### config.mk
export PLATFORM = ihp-sg13g2
export DESIGN_NAME = instr_fetch
export DESIGN_NICKNAME = d
export VERILOG_FILES = /design/src/rtl/rk8_fetch_pkg.sv /design/src/rtl/fetch_fifo.sv /design/src/rtl/instr_fetch.sv
export SDC_FILE = /design/constraint.sdc
export NUM_CORES = 1
export LEC_CHECK = 0
export BUFFER_PORTS_ARGS = -buffer_cell sg13g2_buf_2
export CORE_AREA = 18 18 194 197
export DETAILED_ROUTE_END_ITERATION = 10
export DIE_AREA = 0 0 212 215
export SLEW_MARGIN = 20
export SYNTH_ARGS = -nofsm -noshare
export SYNTH_HDL_FRONTEND = slang
export SYNTH_SLANG_ARGS = --single-unit
### constraint.sdc
create_clock -name clk -period 3.9 [get_ports clk]
set_clock_uncertainty 0.05 [all_clocks]
set_input_delay 0.195 -clock clk [delete_from_list [all_inputs] [get_ports clk]]
set_output_delay 0.195 -clock clk [all_outputs]
set_load 0.005 [all_outputs]
### src/rtl/rk8_fetch_pkg.sv
// Shared types and widths for the ROM-fed instruction fetch stage.
package rk8_fetch_pkg;

    localparam int ADDR_W = 24;
    localparam int DATA_W = 32;

    typedef enum logic {
        GUARD = 1'b0,
        WAIT  = 1'b1
    } fetch_state_t;

    typedef struct packed {
        logic [ADDR_W-1:0] pc;
        logic [DATA_W-1:0] word;
    } fetch_entry_t;

endpackage

### src/rtl/fetch_fifo.sv
// Two-entry FIFO of {pc, word}; slot 0 is always the head so the output is a plain register.
module fetch_fifo
    import rk8_fetch_pkg::*;
(
    input  logic         clk,
    input  logic         rst,
    input  logic         push,
    input  fetch_entry_t push_data,
    input  logic         pop,
    input  logic         flush,
    output logic [1:0]   count,
    output fetch_entry_t head
);

    fetch_entry_t slot_reg  [2];
    fetch_entry_t slot_next [2];
    logic [1:0]   count_reg, count_next;
    logic         do_push, do_pop, wr_sel;

    always_comb begin
        do_pop     = pop && (count_reg != 2'd0) && !flush;
        do_push    = push && !flush && ((count_reg != 2'd2) || do_pop);
        // Tail slot after any same-cycle pop has shifted the queue down.
        wr_sel     = (count_reg == 2'd2) || ((count_reg == 2'd1) && !do_pop);
        count_next = flush ? 2'd0
                           : count_reg + {1'b0, do_push} - {1'b0, do_pop};
    end

    always_comb begin
        slot_next = slot_reg;
        if (do_pop) begin
            slot_next[0] = slot_reg[1];
        end
        if (do_push) begin
            slot_next[wr_sel] = push_data;
        end
    end

    always_ff @(posedge clk or posedge rst) begin
        if (rst) begin
            count_reg   <= 2'd0;
            slot_reg[0] <= '0;
            slot_reg[1] <= '0;
        end else begin
            count_reg <= count_next;
            slot_reg  <= slot_next;
        end
    end

    assign count = count_reg;
    assign head  = slot_reg[0];

endmodule

### src/rtl/instr_fetch.sv
// Sequential fetch stage: drives the ROM address, captures qualified words into a
// 2-entry queue toward the decoder, and restarts on a single-cycle redirect.
module instr_fetch
    import rk8_fetch_pkg::*;
#(
    parameter logic [ADDR_W-1:0] RESET_PC  = 24'h000000,
    parameter logic [ADDR_W-1:0] ADDR_STEP = 24'd4
)
(
    input  logic              clk,
    input  logic              rst,
    output logic [ADDR_W-1:0] rom_addr,
    input  logic [DATA_W-1:0] rom_data,
    input  logic              rom_readyn,
    input  logic              redirect,
    input  logic [ADDR_W-1:0] redirect_pc,
    output logic [DATA_W-1:0] instr,
    output logic [ADDR_W-1:0] instr_pc,
    output logic              instr_valid,
    input  logic              instr_ready
);

    fetch_state_t      state_reg, state_next;
    logic [ADDR_W-1:0] rom_addr_reg, rom_addr_next;
    logic              capture, pop;
    logic [1:0]        count;
    fetch_entry_t      head, push_entry;

    assign instr_valid = (count != 2'd0);
    assign pop         = instr_valid && instr_ready;
    assign push_entry  = '{pc: rom_addr_reg, word: rom_data};

    always_comb begin
        state_next    = state_reg;
        rom_addr_next = rom_addr_reg;
        capture       = 1'b0;
        if (redirect) begin
            state_next    = GUARD;
            rom_addr_next = redirect_pc;
        end else begin
            case (state_reg)
                GUARD: state_next = WAIT;
                WAIT: begin
                    // A full queue holds the address so the ROM keeps presenting this word.
                    if (!rom_readyn && ((count != 2'd2) || pop)) begin
                        capture       = 1'b1;
                        rom_addr_next = rom_addr_reg + ADDR_STEP;
                        state_next    = GUARD;
                    end
                end
                default: state_next = GUARD;
            endcase
        end
    end

    always_ff @(posedge clk or posedge rst) begin
        if (rst) begin
            state_reg    <= GUARD;
            rom_addr_reg <= RESET_PC;
        end else begin
            state_reg    <= state_next;
            rom_addr_reg <= rom_addr_next;
        end
    end

    fetch_fifo u_fifo (
        .clk       (clk),
        .rst       (rst),
        .push      (capture),
        .push_data (push_entry),
        .pop       (pop),
        .flush     (redirect),
        .count     (count),
        .head      (head)
    );

    assign rom_addr = rom_addr_reg;
    assign instr    = head.word;
    assign instr_pc = head.pc;

endmodule
# Word level (Yosys, flattened, before mapping)
# Cells that the tools add are included.
dict set report word_totals {
  regBits 139
  latch_bits 0
  ramBits 0
  mem_bits_ro 0
  input_bits 61
  elab_cells 50
  mem_count 0
}
dict set report classes {
  n_addsub 3
  n_mul 0
  div_mod_pow 0
  magnitude_cmp 2
  eq_ne 3
  n_shift 0
  n_mux 15
  bitwise_logic 2
  n_reduce_logical 18
}
# op count
set op_table {}
lappend op_table {{112-bit bitwise mux} 1}
lappend op_table {{112-bit 2-to-1 mux} 1}
lappend op_table {{56-bit 2-to-1 mux} 2}
lappend op_table {{24-bit 2-to-1 mux} 3}
lappend op_table {{56-bit demux with 1-bit select} 1}
lappend op_table {{24-bit by 3-bit adder with 24-bit output (second input constant)} 1}
lappend op_table {{1-bit logical AND} 8}
lappend op_table {{2-bit nonzero test} 3}
lappend op_table {{1-bit 2-to-1 mux} 5}
lappend op_table {{1-bit logical NOT} 3}
lappend op_table {{1-bit logical OR} 3}
lappend op_table {{2-bit by 1-bit adder with 2-bit output} 1}
lappend op_table {{2-bit by 1-bit equality test with 1-bit output (second input constant)} 1}
lappend op_table {{2-bit equality test (second input constant)} 1}
lappend op_table {{2-bit >= comparator (second input constant)} 1}
lappend op_table {{2-bit by 1-bit < comparator with 1-bit output (second input constant)} 1}
lappend op_table {{2-bit 2-to-1 mux} 1}
lappend op_table {{2-bit inequality test (second input constant)} 1}
lappend op_table {{1-bit NOT with 2-bit output} 1}
lappend op_table {{1-bit one-hot mux with 2 select lines} 1}
lappend op_table {{2-bit AND reduction} 1}
lappend op_table {{2-bit by 1-bit subtractor with 2-bit output} 1}
lappend op_table {{1-bit NOT} 1}

# Depth between registers and ports, before layout
# Gate-level depths: netlist of the first run.
dict set report depth {
  depth_word 14
  depth_mapped 9
}

# Cells and area by module
# A second synthesis of the first run with hierarchy kept.
dict set report unflattened {
  cells_unflattened 535
  hier_area_um2 12312.4
}
# module n_inst cells_per_inst area_each_um2
set modules_own_cells {}
lappend modules_own_cells {fetch_fifo 1 382 9810.4}
lappend modules_own_cells {instr_fetch 1 153 2502.0}

# Worst setup path before layout of the first run
# No wires, ideal clock.
dict set report synth_path {
  path_type {register -> register}
  from {reg rom_addr_reg[2] (netlist: rom_addr[2])}
  to {reg rom_addr_reg[11] (netlist: rom_addr[11])}
  arrival_ns 1.006
  slack_ns 2.715
  stages_incl_launch_ff 8
  period_less_slack_ns 1.185
  path_cell_list {dfrbpq_1 -> buf_8 -> and3_2 -> buf_8 -> and4_2 -> nand4_1 -> xor2_1 -> o21ai_1}
}
dict set report synth_between {
  elab_chain_len 4
}
# item line
set synth_lines {}
lappend synth_lines {{from (decl)} instr_fetch.sv:24} ;# logic [ADDR_W-1:0] rom_addr_reg, rom_addr_next;
lappend synth_lines {{from (signal assigned)} instr_fetch.sv:62} ;# rom_addr_reg <= rom_addr_next;
lappend synth_lines {{24-bit by 3-bit adder with 24-bit output} instr_fetch.sv:47} ;# rom_addr_next = rom_addr_reg + ADDR_STEP;
lappend synth_lines {{24-bit 2-to-1 mux} instr_fetch.sv:45} ;# if (!rom_readyn && ((count != 2'd2) || pop)) begin
lappend synth_lines {{24-bit 2-to-1 mux} instr_fetch.sv:41} ;# case (state_reg)
lappend synth_lines {{24-bit 2-to-1 mux} instr_fetch.sv:37} ;# if (redirect) begin
# No other way between the ends. The select of a mux whose other input is x is not followed.
# A chain may end at the register's enable or synchronous reset.

# Final worst setup path of the first run
dict set report layout_path {
  from {in instr_ready}
  to {reg u_fifo.slot_reg[34] (netlist bit)}
}
dict set report layout_between {
  elab_chain_len 12
}
# item line
set layout_lines {}
lappend layout_lines {{from (decl)} instr_fetch.sv:20} ;# input logic instr_ready
lappend layout_lines {{1-bit logical AND (*)} instr_fetch.sv:30} ;# assign pop = instr_valid && instr_ready;
lappend layout_lines {{1-bit logical AND (2 in series)} fetch_fifo.sv:21} ;# do_pop = pop && (count_reg != 2'd0) && !flush;
lappend layout_lines {{1-bit logical NOT} fetch_fifo.sv:24} ;# wr_sel = (count_reg == 2'd2) || ((count_reg == 2'd1) && !do_pop);
lappend layout_lines {{1-bit logical AND} fetch_fifo.sv:24}
lappend layout_lines {{1-bit logical OR} fetch_fifo.sv:24}
lappend layout_lines {{1-bit NOT with 2-bit output (not written as such)} fetch_fifo.sv:35} ;# slot_next[wr_sel] = push_data;
lappend layout_lines {{2-bit >= comparator (not written as such) or 2-bit by 1-bit < comparator with 1-bit output (tied branches)} fetch_fifo.sv:35}
lappend layout_lines {{1-bit logical AND (not written as such)} fetch_fifo.sv:35}
lappend layout_lines {{56-bit 2-to-1 mux (not written as such)} fetch_fifo.sv:35}
lappend layout_lines {{56-bit demux with 1-bit select} fetch_fifo.sv:35}
lappend layout_lines {{112-bit bitwise mux} fetch_fifo.sv:35}
lappend layout_lines {{to (signal assigned)} fetch_fifo.sv:46} ;# slot_reg <= slot_next;
lappend layout_lines {{to (decl)} fetch_fifo.sv:15} ;# fetch_entry_t slot_reg [2];
# Every way passes the cells marked *; elsewhere a longest branch is shown, timed or not.

==> reports/qor.yml, run 1 <==
outcome:
  status: "complete, but fails checks"
  violations: "max-fanout violations"
power:
  p_switching_mw: 0.785
  clkPwrFrac: 0.383
  pwr_density_cell_nw_per_um2: 293
  ir_worst_vdd_uv: 3140
  intPower_mw: 3.74
  swShare: 0.174
  power_frac_seq: 0.517
  power_leakage_nw: 1100
  p_comb_frac: 0.099
setup_path:
  worstSetupPathType: "in -> reg"
  start_kind: "input port"
  r2r_start: "u_fifo.count[0]$_DFF_PP0_"
  crit_path_max_fanout: 8
  r2r_slack_ns: 2.09
  cp_num_buf_inv: 4
  slowest_stage: "dlygate4sd3_1"
  timing.rr.end: "u_fifo.slot_reg[34]$_DFFE_PP0P_"
  startpoint: "instr_ready"
  cp.depth: 8
  r2r_cells: 6
  crit_end: "u_fifo.slot_reg[34]$_DFFE_PP0P_"
  crit_family: "buffers and inverters"
  worstSetupEndpointType: "flop"
  max_stage_delay_ns: 0.38
  cp.arrival_ns: 2.02
  crit_chain: "dlygate4sd3_1 > buf_2 > nor2b_1 > a21oi_1 > nor3_2 > buf_1 > buf_1 > mux2_2"
  critPathRequiredTime_ns: 4.09
  crit_top_cell: "buf_1"
logic_synthesis:
  post-synth-top-area-fraction: 0.558
  netlist_area_um2: 12200
  muxShareOfSynthArea: 0.0894
  yosys.area_share.simple: 0.132
  syn-instance-count: 655
  synth_top_area_cell: "dfrbpq_1"
  synth-compound-area-share: 0.104
  synth.area.top_cells: "dfrbpq_1, mux2_1, o21ai_1"
  synth_xor_area_frac: 0.0274
  ys_warn_count: 1
  synth_cell_type_count: 33
  synth.net_count: 716
  yosys_register_bits: 139
  synth_comb_area_leader: "simple AND/OR/NAND/NOR gates"
  syn_avg_cell_area_um2: 18.6
  yosysSeqAreaShare: 0.558
global_route:
  grt_pass1_wl_um: 35400
  grt-ovfl-total: 0
  grt_pass1_vias: 5338
  antenna_found_initial: 0
  grt_max_degree: 17
  track_usage: 0.0678
clocking:
  htreeDepth: 5
  cts_root_buffer: "buf_8"
  cts.repair.resized: 0
  cts.sinks: 139
  clk_pin_slew_ns: 0.03
  cts_tree: "done"
  cts_buffer_depth: 3
  clk_latency_ns: 0.38
  postCtsSetupBuffers: 0
  numCtsBuffers: 49
sta:
  drv_fanout: 1
  hold_viol_final: 0
  tns_ns: 0
  finalCritPeriodShare: 0.468
  max_clock_freq_ghz: 0.547
  slew_headroom: 0.816
  worst_pin_slew_ns: 0.462
  report.final.slew_viol_count: 0
  fin_crit_ns: 1.83
  rsz0062_at_grt: "false"
  setup_viol: 0
final_layout:
  syn_to_final_growth_pct: 26.5
  nets: 931
  drive_above_1_share: 0.226
  fill_cells: 1766
  n_antenna_cell: 0
  fin_area_um2: 15400
route:
  drt-initial-drc-count: 165
  ant_nets: 0
  firstDrtPassIters: 5
  num_vias: 4893
  routedWlPerCell_um: 26.3
  drc_errors: 0
  drt_wl_total_um: 23100
  viasPerCell: 5.57
die:
  die_h_um: 215
  io_pins: 142
  start_util: 0.391
  core_area_um2: 31200
  tapCellCount: 0
  fp-row-count: 47
  die_w_um: 212
  die-area_um2: 45600
min_path:
  holdCritPathClass: "in -> reg"
place:
  io_buffers: 141
  dpl_cell_area_um2: 12900
  place_congestion: 0.533
  dp_hpwl_um: 17000
run:
  maxCapViolCount: 0
[metrics by stage]
stage	cells	worst slack, ns	total power [mW]	hold WS [ns]	utilization
3_5_place_dp	762	2.04	2.78	0.260	0.415
3_3_place_gp	762	2.09	2.77	0.247	0.415
4_1_cts	879	2.03	4.56	0.0415	0.495
2_1_floorplan	655	1.07	2.63	0.227	-
5_1_grt	879	1.86	4.69	0.0515	0.495
6_report	879	2.07	4.52	0.0567	0.495
[cell usage in the layout, fill, tap and decap left out, types with 2 or more instances in the layout]
| cell type | count |
|---|---|
| a21oi_1 | 59 |
| and2_1 | 5 |
| and3_1 | 3 |
| and4_1 | 2 |
| buf_1 | 72 |
| buf_16 | 16 |
| buf_2 | 141 |
| buf_8 | 33 |
| dfrbpq_1 | 139 |
| dlygate4sd3_1 | 57 |
| inv_1 | 14 |
| mux2_1 | 59 |
| nand2_1 | 83 |
| nand3_1 | 6 |
| nand4_1 | 11 |
| nor2_1 | 3 |
| nor2b_1 | 58 |
| nor4_1 | 3 |
| nor4_2 | 2 |
| o21ai_1 | 78 |
| xnor2_1 | 7 |
| xor2_1 | 16 |
[final cells by class]
type                            count  area, µm²  share of cell area
Timing Repair Buffer              270       2730               0.177
Multi-Input combinational cell    406       4310               0.279
Clock inverter                     11       59.9             0.00388
Sequential cell                   139       6810               0.441
Inverter                            4       23.6             0.00153
Clock buffer                       49       1500              0.0974
[kinds of logic (layout without fill, tap and decap cells)]
family | Yosys count | count (layout)
xor gates and xnor gates | 23 | 23
and+or+nand+nor | 184 | 184
muxes | 60 | 60
AOI/OAI and AO/OA | 139 | 139
DFF | 139 | 139
buffers and inverters | 110 | 334
[layer usage]
layer   vias up  GRT usage  wire length [µm]
Metal4        0          0               238
Metal5        -          0                 0
Metal3       22      0.111             10400
Metal1     2715          -                 -
Metal2     2156      0.166             12400
[worst reg2reg max path, delay by kind of cell (launching register included)]
| family | cells | stage delay [ns] |
|---|---|---|
| multiplexers | 1 | 0.23 |
| AND/OR/NAND/NOR | 2 | 0.46 |
| AO/OA/AOI/OAI | 1 | 0.12 |
| buffers and inverters | 2 | 0.60 |
| flip-flops | 1 | 0.22 |
[cells in the mapped netlist (all sizes together)]
library cell	count
dfrbpq	139
buf	106
nand2	83
o21ai	78
mux2	60
a21oi	59
nor2b	59
xor2	16
nand4	11
xnor2	7
nand3	6
and2	5
nor4	5
and3	4
inv	4
and4	3
nor2	3
nand2b	2
nor3	2
a21o	1
a221oi	1
or2	1
[worst min-delay path by stage]
stage	cells after the start	slack, ns	startpoint	end
final	2	0.06	redirect	rom_addr[0]$_DFFE_PP0P_
after global routing	2	0.05	redirect	rom_addr[0]$_DFFE_PP0P_
after CTS	2	0.04	redirect	rom_addr[0]$_DFFE_PP0P_
after detailed placement	2	0.26	rom_addr[1]$_DFFE_PP0P_	u_fifo.head[33]$_DFF_PP0_
after global placement	2	0.25	rom_addr[0]$_DFFE_PP0P_	u_fifo.head[32]$_DFF_PP0_
after floorplan	1	0.23	instr_ready	u_fifo.count[1]$_DFF_PP0_
[power by group through the flow]
stage,combinational [mW],sequential (mW),clock [mW]
CTS,0.457,2.34,1.75
detailed placement,0.419,2.36,0
floorplan,0.305,2.33,0
finish,0.449,2.34,1.73
global placement,0.415,2.36,0
global route,0.499,2.36,1.83
[timing repair]
action | in CTS | in global routing
endpoints found under the setup margin | 0 | 0
hold endpoints to repair | 89 | 0
hold buffers | 57 | 0
No activity file was read; power rests on OpenSTA's default activity.
==> inputs of run 2 (changes only) <==
==> constraint.sdc (replaced) <==
create_clock -name clk -period 1.9 [get_ports clk]
set_clock_uncertainty 0.05 [all_clocks]
set_input_delay 0.095 -clock clk [delete_from_list [all_inputs] [get_ports clk]]
set_output_delay 0.095 -clock clk [all_outputs]
set_load 0.005 [all_outputs]
==> reports/qor.yml, run 2 (synthesis results as in run 1) <==
outcome:
  status: "complete, but fails checks"
  violations: "max-fanout violations"
sta:
  hold_viol_final: 0  # unchanged
  worst_pin_slew_ns: 0.239  # -0.223 ns
  slew_headroom: 0.905  # +0.0889
  setup_viol: 0  # unchanged
  max_clock_freq_ghz: 0.650
  finalCritPeriodShare: 0.810
  drv_fanout: 1  # unchanged
  rsz0062_at_grt: "false"
  report.final.slew_viol_count: 0  # unchanged
  fin_crit_ns: 1.54
  tns_ns: 0  # unchanged
setup_path:
  crit_top_cell: "buf_1"
  start_kind: "flop"
  slowest_stage: "and3_1"
  crit_family: "simple AND/OR/NAND/NOR gates"
  max_stage_delay_ns: 0.29  # -0.09 ns
  crit_path_max_fanout: 8  # unchanged
  critPathRequiredTime_ns: 2.08  # -2.01 ns
  cp.arrival_ns: 1.72  # -0.30 ns
  worstSetupPathType: "reg -> reg"
  crit_chain: "nor2b_1 > a21oi_1 > and3_1 > buf_1 > buf_1 > nand2_1 > o21ai_1"
  cp_num_buf_inv: 2  # -2
  worstSetupEndpointType: "flop"
clocking:
  clk_pin_slew_ns: 0.02  # about the same
  postCtsSetupBuffers: 0  # unchanged
  cts_hold_buf: 59  # +3.5%
  cts_buffer_depth: 3  # unchanged
  cts.sinks: 139  # unchanged
  htreeDepth: 5  # unchanged
  cts.repair.resized: 0  # unchanged
  numCtsBuffers: 49  # unchanged
  cts_root_buffer: "buf_8"
  cts_tree: "done"
  clk_latency_ns: 0.38  # about the same
final_layout:
  drive_above_1_share: 0.227  # +0.000273
  syn_to_final_growth_pct: 28.0
  fill_cells: 1726  # -2.3%
  nets: 952  # +2.3%
  layout_common_cells: "buf_2, dfrbpq_1, buf_1"
  mostFrequentLayoutCell: "buf_2"
  final_util: 0.500  # +0.00576
  n_antenna_cell: 0  # unchanged
power:
  power_frac_seq: 0.516  # about the same
  power_leakage_nw: 1100  # -0.49%
  p_comb_frac: 0.101  # +0.002
  p_switching_mw: 1.63  # +110%
  clkPwrFrac: 0.383  # about the same
  ir_worst_vdd_uv: 4910  # +56%
  pwr_density_cell_nw_per_um2: 596  # +100%
  intPower_mw: 7.68  # +110%
  swShare: 0.175  # +0.00149
global_route:
  grt.busiest_layer: "Metal2"
  track_usage: 0.0705  # +0.00277
  grt_pass1_wl_um: 36800  # +3.8%
  grt-ovfl-total: 0  # unchanged
  metal3_usage: 0.111  # about the same
  grt_util_metal2: 0.179  # +0.0127
  grt_pass1_vias: 5398  # +1.1%
  antenna_found_initial: 0  # unchanged
  use_metal4: 0  # unchanged
  grt_max_degree: 17  # unchanged
die:
  die_h_um: 215  # unchanged
  io_pins: 142  # unchanged
  fp-row-count: 47  # unchanged
  die-area_um2: 45600  # unchanged
  die_w_um: 212  # unchanged
  tapCellCount: 0  # unchanged
  core_area_um2: 31200  # unchanged
  start_util: 0.391  # unchanged
route:
  viasPerCell: 5.67  # +1.9%
  firstDrtPassIters: 4  # -1
  drc_errors: 0  # unchanged
  drt-initial-drc-count: 192  # +16%
  routedWlPerCell_um: 26.6  # +1.4%
  ant_nets: 0  # unchanged
  drt_wl_total_um: 24000  # +3.9%
  num_vias: 5104  # +4.3%
min_path:
  holdCritPathClass: "in -> reg"
place:
  io_buffers: 141  # unchanged
  dp_hpwl_um: 17400  # +2.4%
  place_congestion: 0.535  # +0.43%
run:
  maxCapViolCount: 0  # unchanged
## run 2: cell types whose count changed in the layout (fill, tap and decap cells not counted), sizes merged
cell         previous run  this run
dlygate4sd3            57        59
buf                   262       281
## run 2: area by class of cell
type / instances / area (µm²) / share of cell area
flip-flops and latches: 139 / 6810 / 0.436
multi-input cells: 406 / 4310 / 0.276
repair buffers: 291 / 2910 / 0.186
clock buffers: 49 / 1500 / 0.0963
clock inverters: 11 / 59.9 / 0.00383
inverters: 4 / 25.4 / 0.00163
## run 2: path summary, 6_finish.rpt
kind | slack [ns] | cells after the start | to | start
max | 0.36 | 7 | u_fifo.head[14]$_DFF_PP0_ | u_fifo.count[0]$_DFF_PP0_
min | 0.06 | 5 | state_reg$_DFF_PP0_ | rom_readyn
max reg2reg | 0.36 | 7 | u_fifo.head[14]$_DFF_PP0_ | u_fifo.count[0]$_DFF_PP0_
min reg2reg | 0.27 | 1 | u_fifo.slot_reg[45]$_DFFE_PP0P_ | u_fifo.slot_reg[45]$_DFFE_PP0P_
max in group asynchronous | 0.80 | 6 | rom_addr[2]$_DFFE_PP0P_ | rst
min in group asynchronous | 0.35 | 3 | u_fifo.head[13]$_DFF_PP0_ | rst
## run 2: per-stage QoR
stage	instance area (µm²)	power (mW)	hold slack [ns]	std cells	setup slack, ns
2_1_floorplan	12200	5.39	0.127	655	0.335
3_3_place_gp	13100	5.69	0.212	781	0.436
3_5_place_dp	13100	5.70	0.215	781	0.390
4_1_cts	15600	9.37	0.0711	900	0.351
5_1_grt	15600	9.67	0.0245	900	0.161
6_report	15600	9.31	0.0573	900	0.362
## run 2: power by group through the flow
| stage | Sequential [mW] | Clock [mW] | Combinational (mW) |
|---|---|---|---|
| 2_1_floorplan | 4.76 | 0 | 0.626 |
| 3_3_place_gp | 4.83 | 0 | 0.860 |
| 3_5_place_dp | 4.83 | 0 | 0.871 |
| 4_1_cts | 4.81 | 3.61 | 0.957 |
| 5_1_grt | 4.85 | 3.78 | 1.04 |
| 6_report | 4.80 | 3.57 | 0.942 |
## run 2: per-layer routing
| layer | routed length, µm | vias to the layer above |
|---|---|---|
| Metal5 | 0 | - |
| Metal4 | 160 | 0 |
| Metal3 | 10700 | 40 |
| Metal2 | 13100 | 2296 |
| Metal1 | - | 2768 |
## run 2: worst min-delay path: stages
cell and delay (ns):
buf_2 0.05, nand2b_1 0.07, a21oi_1 0.04, buf_1 0.10
nor2_1 0.06
==> inputs of run 3 (changes only) <==
--- a/config.mk
+++ b/config.mk
@@ -5,10 +5,11 @@
 export SDC_FILE = /design/constraint.sdc
 export NUM_CORES = 1
 export LEC_CHECK = 0
+export ABC_AREA = 1
 export BUFFER_PORTS_ARGS = -buffer_cell sg13g2_buf_2
-export CORE_AREA = 18 18 194 197
+export CORE_AREA = 18 18 193 196
 export DETAILED_ROUTE_END_ITERATION = 10
-export DIE_AREA = 0 0 212 215
+export DIE_AREA = 0 0 211 214
 export SLEW_MARGIN = 20
 export SYNTH_ARGS = -nofsm -noshare
 export SYNTH_HDL_FRONTEND = slang
==> constraint.sdc (replaced) <==
create_clock -name clk -period 1.5 [get_ports clk]
set_clock_uncertainty 0.05 [all_clocks]
set_input_delay 0.075 -clock clk [delete_from_list [all_inputs] [get_ports clk]]
set_output_delay 0.075 -clock clk [all_outputs]
set_load 0.005 [all_outputs]
==> reports/qor.yml, run 3 <==
die:
  die_w_um: 211  # -0.47%
  die-area_um2: 45200  # -0.93%
  io_pins: 142  # unchanged
  fp-row-count: 46  # -2.1%
  core_area_um2: 30400  # -2.7%
  die_h_um: 214  # -0.47%
  tapCellCount: 0  # unchanged
  start_util: 0.396  # +0.00520
setup_path:
  slowest_stage: "dfrbpq_2"
  critPathRequiredTime_ns: 1.69  # -0.39 ns
  cp_num_buf_inv: 3  # +1
  crit_path_max_fanout: 3  # -5
  startpoint: "rom_addr[3]$_DFFE_PP0P_"
  cp.arrival_ns: 1.83  # +0.11 ns
  crit_chain: "nand2_2 > nor3_2 > nand4_1 > nor3_2 > nand4_1 > nor3_2 > nand4_1 > buf_4 > buf_1 > buf_8 > xnor2_1 > o21ai_1"
  crit_family: "simple AND/OR/NAND/NOR gates"
  worstSetupEndpointType: "flop"
  max_stage_delay_ns: 0.18  # -0.11 ns
  r2r_start: "rom_addr[3]$_DFFE_PP0P_"
  worstSetupPathType: "reg -> reg"
  start_kind: "flop"
final_layout:
  nets: 1128  # +18%
  fin_area_um2: 16300  # +4.3%
  syn_to_final_growth_pct: 35.3
  drive_above_1_share: 0.232  # +0.00568
  n_antenna_cell: 0  # unchanged
  layout_common_cells: "buf_2, inv_1, dfrbpq_1"
  mostFrequentLayoutCell: "buf_2"
  final_util: 0.536  # +0.0358
sta:
  worst_pin_slew_ns: 0.290  # +0.0509 ns
  slew_headroom: 0.884  # -0.0203
  finalCritPeriodShare: 1.10  # +0.286
  report.final.slew_viol_count: 0  # unchanged
  setup_viol: 6  # +6
  rsz0062_at_grt: "true"
  hold_viol_final: 0  # unchanged
  fin_crit_ns: 1.64  # +0.105 ns
  drv_fanout: 1  # unchanged
  holdWs_ns: 0.0317  # -0.0256 ns
  max_clock_freq_ghz: 0.608  # -6.4%
  finalWorstSetupSlack_ns: -0.144  # -0.505 ns
min_path:
  holdCritPathClass: "in -> async"
place:
  dpl_cell_area_um2: 13600  # +3.7%
  io_buffers: 141  # unchanged
  place_congestion: 0.516  # -3.5%
  dp_slack_ns: -0.133  # -0.523 ns
  dp_hpwl_um: 18600  # +7.0%
logic_synthesis:
  syn_avg_cell_area_um2: 15.3  # -18%
  netlist_top_cells_count: "dfrbpq_1, inv_1, o21ai_1"
  yosysMostFrequentCell: "dfrbpq_1"
  yosys_register_bits: 139  # unchanged
  netlist_area_um2: 12000  # -1.4%
  synth.area.top_cells: "dfrbpq_1, o21ai_1, a21oi_1"
  syn-instance-count: 786  # +20%
  ys_warn_count: 1  # unchanged
  ys.flop_type: "dfrbpq_1"
  post-synth-top-area-fraction: 0.566  # +0.00777
  synth_top_area_cell: "dfrbpq_1"
  synth_cell_type_count: 23  # -30%
  synth.net_count: 847  # +18%
  yosysSeqAreaShare: 0.566  # +0.00777
global_route:
  antenna_found_initial: 0  # unchanged
  grt-ovfl-total: 0  # unchanged
  grt_util_metal2: 0.182  # +0.00323
  grt_pass1_wl_um: 38900  # +5.8%
  use_metal4: 0.00239  # +0.00239
  grt_pass1_vias: 5937  # +10%
  track_usage: 0.0746  # +0.00403
  grt.busiest_layer: "Metal2"
  metal3_usage: 0.121  # +0.00998
  grt_max_degree: 17  # unchanged
power:
  power_leakage_nw: 1010  # -8.4%
  ir_worst_vdd_uv: 18400  # +280%
  pwr_density_cell_nw_per_um2: 745  # +25%
route:
  num_vias: 5689  # +11%
  routedWlPerCell_um: 23.3  # -12%
  ant_nets: 0  # unchanged
  firstDrtPassIters: 4  # unchanged
  viasPerCell: 5.29  # -6.8%
  drt_wl_total_um: 25100  # +4.8%
  drc_errors: 0  # unchanged
  drt-initial-drc-count: 214  # +11%
outcome:
  status: "complete, but fails checks"
  violations: "max-fanout violations, negative setup slack"
clocking:
  htreeDepth: 5  # unchanged
  cts.sinks: 139  # unchanged
  cts_root_buffer: "buf_8"
  clk_latency_ns: 0.37  # about the same
  numCtsBuffers: 49  # unchanged
  clk_pin_slew_ns: 0.03  # about the same
  cts_tree: "done"
  cts_buffer_depth: 3  # unchanged
run:
  maxCapViolCount: 0  # unchanged
-- run 3: cell families (layout without fill, tap and decap cells) --
kind of cell           Yosys count  after routing  share of synthesized area
buffers and inverters          242            532                      0.133
AND/OR/NAND/NOR                185            185                      0.129
AO/OA/AOI/OAI                  212            212                      0.163
flip-flops                     139            139                      0.566
XOR/XNOR                         8              8                    0.00965
-- run 3: per-layer routing --
metal	wire length, µm	vias up	share of wire
Metal5	0	-	0
Metal2	13500	2477	0.54
Metal3	11200	42	0.45
Metal4	376	0	0.015
Metal1	-	3170	-
-- run 3: worst min-delay path, cell delays in order --
cell	delay (ns)
buf_2	0.07
inv_4	0.05
buf_1	0.14
-- run 3: power by group --
part,internal [mW],switching (mW),total [mW]
Combinational,0.696,0.682,1.38
Clock,3.18,1.35,4.53
Sequential,5.99,0.235,6.23
Total,9.87,2.27,12.1
-- run 3: what timing repair did --
action                                 4_1_cts  5_1_grt
resized for setup                            4       19
pin swaps                                    1        4
endpoints found under the hold margin       90        0
setup buffers                                1        7
hold buffers                                60        0
setup endpoints to repair                   21       77
-- run 3: path summary, 6_finish.rpt --
| kind | to | slack (ns) | cells past startpoint |
|---|---|---|---|
| worst max-delay path | rom_addr[19]$_DFFE_PP0P_ | -0.14 | 12 |
| worst min-delay path | u_fifo.slot_reg[25]$_DFFE_PP0P_ | 0.03 | 3 |
| worst max register to register | rom_addr[19]$_DFFE_PP0P_ | -0.14 | 12 |
| worst min register to register | u_fifo.slot_reg[33]$_DFFE_PP0P_ | 0.24 | 2 |
| max in group asynchronous | u_fifo.slot_reg[1]$_DFFE_PP0P_ | 1.03 | 4 |
| min in group clk | u_fifo.count[1]$_DFF_PP0_ | 0.08 | 5 |
-- run 3: final cells by class --
class	count	area, µm²
clock buffers	49	1500
clock inverters	11	59.9
fillers	1682	14100
inverters	139	767
multi-input cells	405	3650
flip-flops and latches	139	6810
repair buffers	333	3490
-- run 3: through the flow --
| step | cells | TNS (ns) | total power, mW |
|---|---|---|---|
| final | 1076 | -0.564 | 12.1 |
| after global routing | 1076 | -1.83 | 12.6 |
| after CTS | 1070 | -0.434 | 12.2 |
| after detailed placement | 949 | -0.398 | 7.54 |
| after global placement | 949 | -0.231 | 7.51 |
| after floorplan | 786 | -2.15 | 7.00 |
